<file path="config.mk">
export PLATFORM = ihp-sg13g2
export DESIGN_NAME = rgb_led_pwm_ctrl
export DESIGN_NICKNAME = d
export VERILOG_FILES = /design/src/rtl/rgb_led_pkg.sv /design/src/rtl/rgb_led_pwm_chan.sv /design/src/rtl/rgb_led_pwm_ctrl.sv
export SDC_FILE = /design/constraint.sdc
export NUM_CORES = 2
export LEC_CHECK = 0
export ABC_AREA = 1
export BUFFER_PORTS_ARGS = -buffer_cell sg13g2_buf_4
export CAP_MARGIN = 20
export CORE_ASPECT_RATIO = 0.9
export CORE_MARGIN = 25
export CORE_UTILIZATION = 40
export CTS_CLUSTER_SIZE = 4
export DETAILED_ROUTE_END_ITERATION = 10
export PLACE_DENSITY = 0.53
export SKIP_LAST_GASP = 1
export SYNTH_ARGS = -nofsm -noshare
export SYNTH_HDL_FRONTEND = slang
export SYNTH_SLANG_ARGS = --single-unit
</file>
<file path="constraint.sdc">
create_clock -name clk_100mhz -period 6.96 [get_ports clk_100mhz]
set_input_delay 1.044 -clock clk_100mhz [delete_from_list [all_inputs] [get_ports clk_100mhz]]
set_output_delay 1.044 -clock clk_100mhz [all_outputs]
set_load 0.005 [all_outputs]
</file>
<file path="src/rtl/rgb_led_pkg.sv">
// Shared types and helpers for the RGB LED PWM controller.
// Holds the per-LED mode encoding, the configuration record stored by each
// channel and the effective-duty calculation used by every colour.
package rgb_led_pkg;

   localparam int MODE_W     = 2;
   // Widest duty field a channel can store; PWM_BITS must not exceed it.
   localparam int CFG_DUTY_W = 16;

   typedef enum logic [MODE_W-1:0] {
      MODE_OFF     = 2'd0,
      MODE_STEADY  = 2'd1,
      MODE_BLINK   = 2'd2,
      MODE_BREATHE = 2'd3
   } led_mode_e;

   // Breathe ramp direction; each end value is held for one extra step
   // while the direction flips.
   typedef enum logic {
      RAMP_UP   = 1'b0,
      RAMP_DOWN = 1'b1
   } ramp_dir_e;

   typedef struct packed {
      led_mode_e               mode;
      logic [CFG_DUTY_W-1:0]   r;
      logic [CFG_DUTY_W-1:0]   g;
      logic [CFG_DUTY_W-1:0]   b;
   } led_cfg_t;

   localparam led_cfg_t CFG_RESET = '{mode: MODE_OFF, r: '0, g: '0, b: '0};

   // Effective duty of one colour. Duty and ramp arrive zero-extended to
   // CFG_DUTY_W, so the full-width product equals the PWM_BITS-wide product
   // and the shift by pwm_bits truncates exactly as a narrow multiply would.
   function automatic logic [CFG_DUTY_W-1:0] eff_duty(
      input led_mode_e             mode,
      input logic [CFG_DUTY_W-1:0] duty,
      input logic                  blink_on,
      input logic [CFG_DUTY_W-1:0] ramp,
      input int                    pwm_bits
   );
      logic [2*CFG_DUTY_W-1:0] prod;
      prod = {{CFG_DUTY_W{1'b0}}, duty} * {{CFG_DUTY_W{1'b0}}, ramp};
      prod = prod >> pwm_bits;
      case (mode)
         MODE_OFF:    eff_duty = '0;
         MODE_STEADY: eff_duty = duty;
         MODE_BLINK:  eff_duty = blink_on ? duty : '0;
         default:     eff_duty = prod[CFG_DUTY_W-1:0];
      endcase
   endfunction

endpackage

</file>
<file path="src/rtl/rgb_led_pwm_chan.sv">
// One RGB LED channel: pending/active configuration and three registered
// PWM pin drivers. Shared counters (pwm, blink, ramp) come from the top.
module rgb_led_pwm_chan
   import rgb_led_pkg::*;
#(
   parameter int PWM_BITS   = 8,
   parameter bit ACTIVE_LOW = 1'b1
) (
   input  logic                i_clk,
   input  logic                i_rst,
   input  logic                i_we,
   input  logic [MODE_W-1:0]   i_mode,
   input  logic [PWM_BITS-1:0] i_r,
   input  logic [PWM_BITS-1:0] i_g,
   input  logic [PWM_BITS-1:0] i_b,
   input  logic [PWM_BITS-1:0] i_pwm_cnt,
   input  logic                i_frame_end,
   input  logic                i_blink_on,
   input  logic [PWM_BITS-1:0] i_ramp,
   output logic [2:0]          o_pins
);

   led_cfg_t              w_wr_cfg;
   led_cfg_t              r_pend;
   led_cfg_t              r_act;
   logic [CFG_DUTY_W-1:0] w_pwm;
   logic [CFG_DUTY_W-1:0] w_ramp;
   logic [CFG_DUTY_W-1:0] w_eff_r;
   logic [CFG_DUTY_W-1:0] w_eff_g;
   logic [CFG_DUTY_W-1:0] w_eff_b;
   logic [2:0]            w_lit;

   assign w_wr_cfg = '{mode: led_mode_e'(i_mode),
                       r:    CFG_DUTY_W'(i_r),
                       g:    CFG_DUTY_W'(i_g),
                       b:    CFG_DUTY_W'(i_b)};

   assign w_pwm  = CFG_DUTY_W'(i_pwm_cnt);
   assign w_ramp = CFG_DUTY_W'(i_ramp);

   // Duty is taken from the active copy only, so it never changes mid-frame.
   assign w_eff_r = eff_duty(r_act.mode, r_act.r, i_blink_on, w_ramp, PWM_BITS);
   assign w_eff_g = eff_duty(r_act.mode, r_act.g, i_blink_on, w_ramp, PWM_BITS);
   assign w_eff_b = eff_duty(r_act.mode, r_act.b, i_blink_on, w_ramp, PWM_BITS);

   assign w_lit = {(w_pwm < w_eff_r), (w_pwm < w_eff_g), (w_pwm < w_eff_b)};

   // Pending slot takes every write; active copies pending at the frame end,
   // and a write landing on the frame-end cycle goes straight to active too.
   always_ff @(posedge i_clk or posedge i_rst) begin
      if (i_rst) begin
         r_pend <= CFG_RESET;
         r_act  <= CFG_RESET;
      end else begin
         if (i_frame_end) begin
            r_act <= r_pend;
         end
         if (i_we) begin
            r_pend <= w_wr_cfg;
            if (i_frame_end) begin
               r_act <= w_wr_cfg;
            end
         end
      end
   end

   // Registered pin drive; reset parks the pins at the inactive level.
   always_ff @(posedge i_clk or posedge i_rst) begin
      if (i_rst) begin
         o_pins <= {3{ACTIVE_LOW}};
      end else begin
         o_pins <= w_lit ^ {3{ACTIVE_LOW}};
      end
   end

endmodule

</file>
<file path="src/rtl/rgb_led_pwm_ctrl.sv">
// Multi-LED RGB PWM controller with off/steady/blink/breathe modes.
// Owns the shared pwm, blink and breathe-ramp counters and fans a one-cycle
// configuration write out to N_LEDS channel instances.
//
// Config port: cfg_we is a single-cycle write strobe with no ready signal;
// every write is accepted in the cycle it is presented. Writes whose cfg_idx
// is not below N_LEDS are dropped. rst is asserted asynchronously and is
// expected to be released synchronously to clk_100mhz.
module rgb_led_pwm_ctrl
   import rgb_led_pkg::*;
#(
   parameter int N_LEDS        = 4,
   parameter int PWM_BITS      = 8,
   parameter int BLINK_BITS    = 27,
   parameter int RAMP_DIV_BITS = 16,
   parameter bit ACTIVE_LOW    = 1'b1,
   parameter int IDXW          = (N_LEDS > 1) ? $clog2(N_LEDS) : 1
) (
   input  logic                clk_100mhz,
   input  logic                rst,
   input  logic                cfg_we,
   input  logic [IDXW-1:0]     cfg_idx,
   input  logic [MODE_W-1:0]   cfg_mode,
   input  logic [PWM_BITS-1:0] cfg_r,
   input  logic [PWM_BITS-1:0] cfg_g,
   input  logic [PWM_BITS-1:0] cfg_b,
   output logic                frame_start,
   output logic [N_LEDS-1:0]   ledR,
   output logic [N_LEDS-1:0]   ledG,
   output logic [N_LEDS-1:0]   ledB
);

   localparam logic [PWM_BITS-1:0]      PWM_MAX = '1;
   localparam logic [RAMP_DIV_BITS-1:0] DIV_MAX = '1;

   logic [PWM_BITS-1:0]      r_pwm_cnt;
   logic                     r_frame_start;
   logic [BLINK_BITS-1:0]    r_blink_cnt;
   logic [RAMP_DIV_BITS-1:0] r_ramp_div;
   logic [PWM_BITS-1:0]      r_ramp;
   ramp_dir_e                r_ramp_dir;

   logic [PWM_BITS-1:0]      w_ramp_nxt;
   ramp_dir_e                w_ramp_dir_nxt;
   logic                     w_frame_end;
   logic                     w_blink_on;
   logic                     w_ramp_step;

   assign w_frame_end = (r_pwm_cnt == PWM_MAX);
   assign w_blink_on  = r_blink_cnt[BLINK_BITS-1];
   assign w_ramp_step = (r_ramp_div == DIV_MAX);
   assign frame_start = r_frame_start;

   // Free-running PWM frame counter and the frame-start pulse that follows
   // the last count of each frame.
   always_ff @(posedge clk_100mhz or posedge rst) begin
      if (rst) begin
         r_pwm_cnt     <= '0;
         r_frame_start <= 1'b0;
      end else begin
         r_pwm_cnt     <= r_pwm_cnt + 1'b1;
         r_frame_start <= w_frame_end;
      end
   end

   // Blink phase counter and breathe prescaler, both free-running.
   always_ff @(posedge clk_100mhz or posedge rst) begin
      if (rst) begin
         r_blink_cnt <= '0;
         r_ramp_div  <= '0;
      end else begin
         r_blink_cnt <= r_blink_cnt + 1'b1;
         r_ramp_div  <= r_ramp_div + 1'b1;
      end
   end

   // Breathe ramp state register.
   always_ff @(posedge clk_100mhz or posedge rst) begin
      if (rst) begin
         r_ramp     <= '0;
         r_ramp_dir <= RAMP_UP;
      end else begin
         r_ramp     <= w_ramp_nxt;
         r_ramp_dir <= w_ramp_dir_nxt;
      end
   end

   // Breathe ramp next state: on an end value the step only flips the
   // direction, which holds that end value for one extra step.
   always_comb begin
      w_ramp_nxt     = r_ramp;
      w_ramp_dir_nxt = r_ramp_dir;
      if (w_ramp_step) begin
         case (r_ramp_dir)
            RAMP_UP: begin
               if (r_ramp == PWM_MAX) begin
                  w_ramp_dir_nxt = RAMP_DOWN;
               end else begin
                  w_ramp_nxt = r_ramp + 1'b1;
               end
            end
            default: begin
               if (r_ramp == '0) begin
                  w_ramp_dir_nxt = RAMP_UP;
               end else begin
                  w_ramp_nxt = r_ramp - 1'b1;
               end
            end
         endcase
      end
   end

   for (genvar gi = 0; gi < N_LEDS; gi++) begin : g_led
      logic       w_we;
      logic [2:0] w_pins;

      assign w_we = cfg_we && (cfg_idx == IDXW'(gi));

      rgb_led_pwm_chan #(
         .PWM_BITS   (PWM_BITS),
         .ACTIVE_LOW (ACTIVE_LOW)
      ) u_chan (
         .i_clk       (clk_100mhz),
         .i_rst       (rst),
         .i_we        (w_we),
         .i_mode      (cfg_mode),
         .i_r         (cfg_r),
         .i_g         (cfg_g),
         .i_b         (cfg_b),
         .i_pwm_cnt   (r_pwm_cnt),
         .i_frame_end (w_frame_end),
         .i_blink_on  (w_blink_on),
         .i_ramp      (r_ramp),
         .o_pins      (w_pins)
      );

      assign ledR[gi] = w_pins[2];
      assign ledG[gi] = w_pins[1];
      assign ledB[gi] = w_pins[0];
   end

endmodule

</file>
# [Yosys cells after proc, flatten, opt, wreduce, memory -nomap -nowiden]
# Index checks and enable logic that the tools add are counted.
[word_totals] regBits=377 out_inout_bits=13 elab_cells=144 in_bits=31
[op_classes] n_mul=12 reduce_logical=11 order_cmp=12 addsub=5 eq_ne=16 bitwise=4 n_mux=42
[ops] op="$mux 50" n=12
[ops] op="$pmux 16 s3" n=12
[ops] op="$mul 16x8->24" n=12
[ops] op="$lt 8x16->1" n=12
[ops] op="$mux 16" n=12
[ops] op="$add 27x1->27 const B" n=1
[ops] op="$mux 8" n=3
[ops] op="$add 16x1->16 const B" n=1
[ops] op="$add 8x1->8 const B" n=2
[ops] op="$eq 16x16->1 const B" n=1
[ops] op="$eq 8x8->1 const B" n=2
[ops] op="$eq 2x2->1 const B" n=6
[ops] op="$not 3->3" n=4
[ops] op="$eq 2x1->1 const B" n=5
[ops] op="$logic_not 2->1" n=5
[ops] op="$logic_not 8->1" n=1
[ops] op="$sub 8x1->8 const B" n=1
[ops] op="$logic_and 1x1->1" n=4
[ops] op="$ne 2x2->1 const B" n=2
[ops] op="$mux 1" n=3
[ops] op="$reduce_and 3->1" n=1

# [Longest topological paths before layout]
[logic_depth] word_depth=4 ltp_mapped=41 depth_no_buf=37

# [Modules after synthesis]
# A second synthesis with hierarchy kept.
[unflattened] cells_unflattened=10309 hier_area_um2=112351.3
[by_module_without_submodules] mod="rgb_led_pwm_chan at g_led[1].u_chan ..." n_inst=3 cells_per_inst=2513 seq_area_each_um2=3870.1 area_each_um2=26861.8
[by_module_without_submodules] mod="rgb_led_pwm_chan at g_led[0].u_chan" n_inst=1 cells_per_inst=2514 seq_area_each_um2=3870.1 area_each_um2=26878.0
[by_module_without_submodules] mod="rgb_led_pwm_ctrl" n_inst=1 cells_per_inst=256 seq_area_each_um2=2988.3 area_each_um2=4888.0

# [Worst setup path before layout]
# No wires, ideal clock.
[synth_timing] kind="reg-to-reg" startpoint="register r_ramp[7]" endpoint="register g_led[0].u_chan.o_pins[1]" slack_ps=4117 arrival_time_ps=2723 path_stages_with_launch=27 period_less_slack_ps=2843 setup_ps=121 required_ps=6839 path_cell_list="dfrbpq_1 buf_16 buf_16 buf_16 buf_16 buf_16 buf_8 buf_8 buf_8 buf_4 buf_8 buf_4 buf_2 nand2_1 xor2_1 xnor2_1 xor2_1 xor2_1 xnor2_1 xnor2_1 and2_1 nor4_1 nand4_1 nor4_1 a21oi_1 nor3_1 nand2_1"
[synth_between] elab_chain_cells=4
[synth_lines] item="start: declaration" line_no="rgb_led_pwm_ctrl.sv:40" source="logic [PWM_BITS-1:0] r_ramp;"
[synth_lines] item="start signal: assignment" line_no="rgb_led_pwm_ctrl.sv:83" source="r_ramp <= w_ramp_nxt;"
[synth_lines] item="$mul 16x8->24" line_no="rgb_led_pkg.sv:44" source="prod = {{CFG_DUTY_W{1'b0}}, duty} * {{CFG_DUTY_W{1'b0}}, ramp};"
[synth_lines] item="$pmux 16 s3" line_no="rgb_led_pkg.sv:46" source="case (mode)"
[synth_lines] item="$lt 8x16->1" line_no="rgb_led_pwm_chan.sv:46" source="assign w_lit = {(w_pwm < w_eff_r), (w_pwm < w_eff_g), (w_pwm < w_eff_b)};"
[synth_lines] item="$not 3->3 (no line)"
[synth_lines] item="end signal: assignment" line_no="rgb_led_pwm_chan.sv:70" source="o_pins <= {3{ACTIVE_LOW}};"
[synth_lines] item="end signal: assignment" line_no="rgb_led_pwm_chan.sv:72" source="o_pins <= w_lit ^ {3{ACTIVE_LOW}};"
[synth_lines] item="end: declaration" line_no="rgb_led_pwm_chan.sv:20" source="output logic [2:0] o_pins"
# Every way passes these cells.
# A chain may end at the register's enable or synchronous reset.

# [Worst setup path after layout]
[layout_timing] startpoint="register r_ramp[1]" endpoint="register g_led[0].u_chan.o_pins[0]"
# Same word-level chain as after synthesis.

==> reports/metrics.cfg <==
[outcome]
status=finished with violations
failed_checks=max-fanout violations

[global_route]
grt_max_degree=17
grt_antenna_before_repair=0
grt_pass1_wl_um=391000
grt_pass1_vias=59700
overflow=0
grt.total_usage=0.0964

[clock_network]
cts_tree=done
cts_inserted_buffers=112
cts.sinks=377
clk_pin_slew_ps=20
post_cts_resized=0
post-cts-setup-buffers=0
clockRootBuffer=buf_16
hold_buffers=0
cts_max_path_buffers=3
htreeDepth=4
clk_latency_ps=380

[worst_setup_path]
crit_path_start_kind=register
r2r_setup_slack_ps=2860
crit-reg2reg-capture=g_led[0].u_chan.o_pins[0]
crit_arrival_ps=4350
crit_path_end_kind=register
path_max_fanout=8
path_buf_inv=7
reg2reg_depth=34
r2r_start=r_ramp[1]
crit_slowest_cell=buf_1
cpMostUsedCell=nand2_1
critPathMaxStageDelay_ps=300
required_ps=7200
critical-path-top-delay-family=simple AND/OR/NAND/NOR gates
crit_type=register to register

[cells_and_area]
syn2layout_area_growth_pct=2.30
fin_nets=10400
instances_no_fill=10400
drive_above_1_share=0.0326
antenna_cells=0

[synthesis]
synth_cell_types=34
syn-cell-area_sq_mm=0.112
netlist_instances=10200
yosysWarnings=1
ys_ff_latch=377
synth_area_leader_cell=nand2_1
avgSynthCellArea_sq_um=10.9
synth_top_cells_by_area=nand2_1 (17%), dfrbpq_1 (17%), xnor2_1 (14%), xor2_1 (9.7%), nor2_1 (6.0%)
synth_top_area_frac=0.171
ys_seq_area_frac=0.165
syn_nets=10300

[die]
nWellTaps=0
chipHeight_um=551
row_count=132
start_util=0.402
design.die.area_sq_mm=0.334
die_w_um=607
top_level_ports=44
core_area_sq_mm=0.278

[hold_path]
min_to=r_ramp_div[0]
hold_start=r_ramp_div[0]
holdCritPathClass=register to register
hold_path_depth=1

[timing]
fin_tns_setup_ps=0
hold_viol_final=0
setup_viol=0
relSlewSlack=0.624
max_clock_freq_mhz=244
slew_viol_final=0
fin_crit_sh=0.590
drv_fanout=1
clock-skew-final_ps=39.7
tightest_slew_ps=942
fin_crit_ps=4100
rsz0062_at_grt=no

[pwr]
peakVddDrop_mv=9.18
leakagePower_nw=10600
power_density_mw_per_mm2=57.0

[route]
postRouteAntennaNets=0
num_vias=60400
wl_per_cell_um=24.5
drt_iter0_drc=2693
drc_errors=0
via_per_inst=5.80
wl_um=254000
drtPass1Iterations=5

[run]
timing.max_cap.violations=0

[placement]
hpwl_um=209000
globalplace.congestion=0.466
port_buffers=43
dp.cells=10300

how the worst max path moves through the flow:
stage	from	to	cells after the start
final	r_ramp[1]	g_led[0].u_chan.o_pins[0]	34
after global routing	r_ramp[4]	g_led[3].u_chan.o_pins[0]	26
after CTS	r_ramp[1]	g_led[0].u_chan.o_pins[0]	34
after detailed placement	r_ramp[4]	g_led[3].u_chan.o_pins[0]	26
after global placement	r_ramp[4]	g_led[3].u_chan.o_pins[0]	26
after floorplan	rst	frame_start	1
synth_stat cells:
cell type,count
or2_1,45
and2_1,91
nand2b_2,6
nor2b_2,11
or3_1,1
buf_16,42
nand4_1,53
a21o_1,175
inv_2,3
mux2_1,61
nand2_1,2636
xnor2_1,1051
nor3_1,44
nand3b_1,31
nor2_1,923
nand3_1,418
a22oi_1,55
dfrbpq_1,377
buf_2,105
nor2_2,9
xor2_1,743
a21oi_2,7
o21ai_1,421
a221oi_1,6
buf_8,66
a21oi_1,728
buf_1,270
nor4_1,33
nand2_2,145
buf_4,65
nor2b_1,304
inv_1,1061
and3_1,1
nand2b_1,242
cells in the final DEF (no fill, tap or decap), types with 377 or more instances in the layout:
cell type / netlist / routed
o21ai_1: 421 / 421
buf_1: 270 / 568
dfrbpq_1: 377 / 377
inv_1: 1061 / 1061
a21oi_1: 728 / 728
xnor2_1: 1051 / 1051
xor2_1: 743 / 743
nor2_1: 923 / 923
nand3_1: 418 / 418
nand2_1: 2636 / 2636
registers in the layout, summed over array words and instances, names as in the netlist:
signal	flops
r_pwm_cnt	8
g_led.u_chan.o_pins	12
g_led.u_chan.r_act	200
r_ramp	8
r_ramp_dir	1
g_led.u_chan.r_pend	104
r_blink_cnt	27
frame_start	1
r_ramp_div	16
worst reg2reg max path, delay by kind of cell, from the launching register on:
family	cells	stage delay (ps)
compound gates	1	100
xor+xnor	1	140
buf+inv	7	1730
flops	1	170
simple gates	25	1840
metrics by stage:
step            util  cell area [sq um]  power, mW  hold slack (ps)  setup slack (ps)
2_1_floorplan      -             112000       3.15              246              2510
3_3_place_gp   0.393             109000       3.19              258              2950
3_5_place_dp   0.393             109000       3.20              267              2870
4_1_cts        0.411             114000       6.52              272              2920
5_1_grt        0.411             114000       6.65              285              2440
6_report       0.411             114000       6.50              268              2860
report_power, final:
part | switching (mW) | total (mW) | internal (mW)
Combinational | 0.113 | 0.154 | 0.0395
Sequential | 0.0145 | 3.02 | 3.01
Clock | 0.971 | 3.33 | 2.35
kinds of logic after synthesis:
| kind of cell | after synthesis | synth area share |
|---|---|---|
| buffers and inverters | 1612 | 0.117 |
| DFF | 377 | 0.165 |
| AOI/OAI and AO/OA | 1392 | 0.120 |
| and+or+nand+nor | 4993 | 0.354 |
| muxes | 61 | 0.00991 |
| xor gates and xnor gates | 1794 | 0.233 |
per-layer routing:
| metal | track usage | vias to the layer above | wire (um) |
|---|---|---|---|
| Metal4 | 0.00124 | 4 | 6570 |
| Metal3 | 0.168 | 978 | 119000 |
| Metal1 | - | 32200 | - |
| Metal5 | 0 | - | 55 |
| Metal2 | 0.221 | 27200 | 129000 |
cell type report:
class | instances | area [sq um]
Fill cell | 18300 | 163000
Multi-Input combinational cell | 8240 | 80000
Clock buffer | 113 | 5130
Clock inverter | 2 | 12.7
Inverter | 1064 | 5800
Sequential cell | 377 | 18500
Timing Repair Buffer | 611 | 4750
Power figures use the tool's default switching activity.
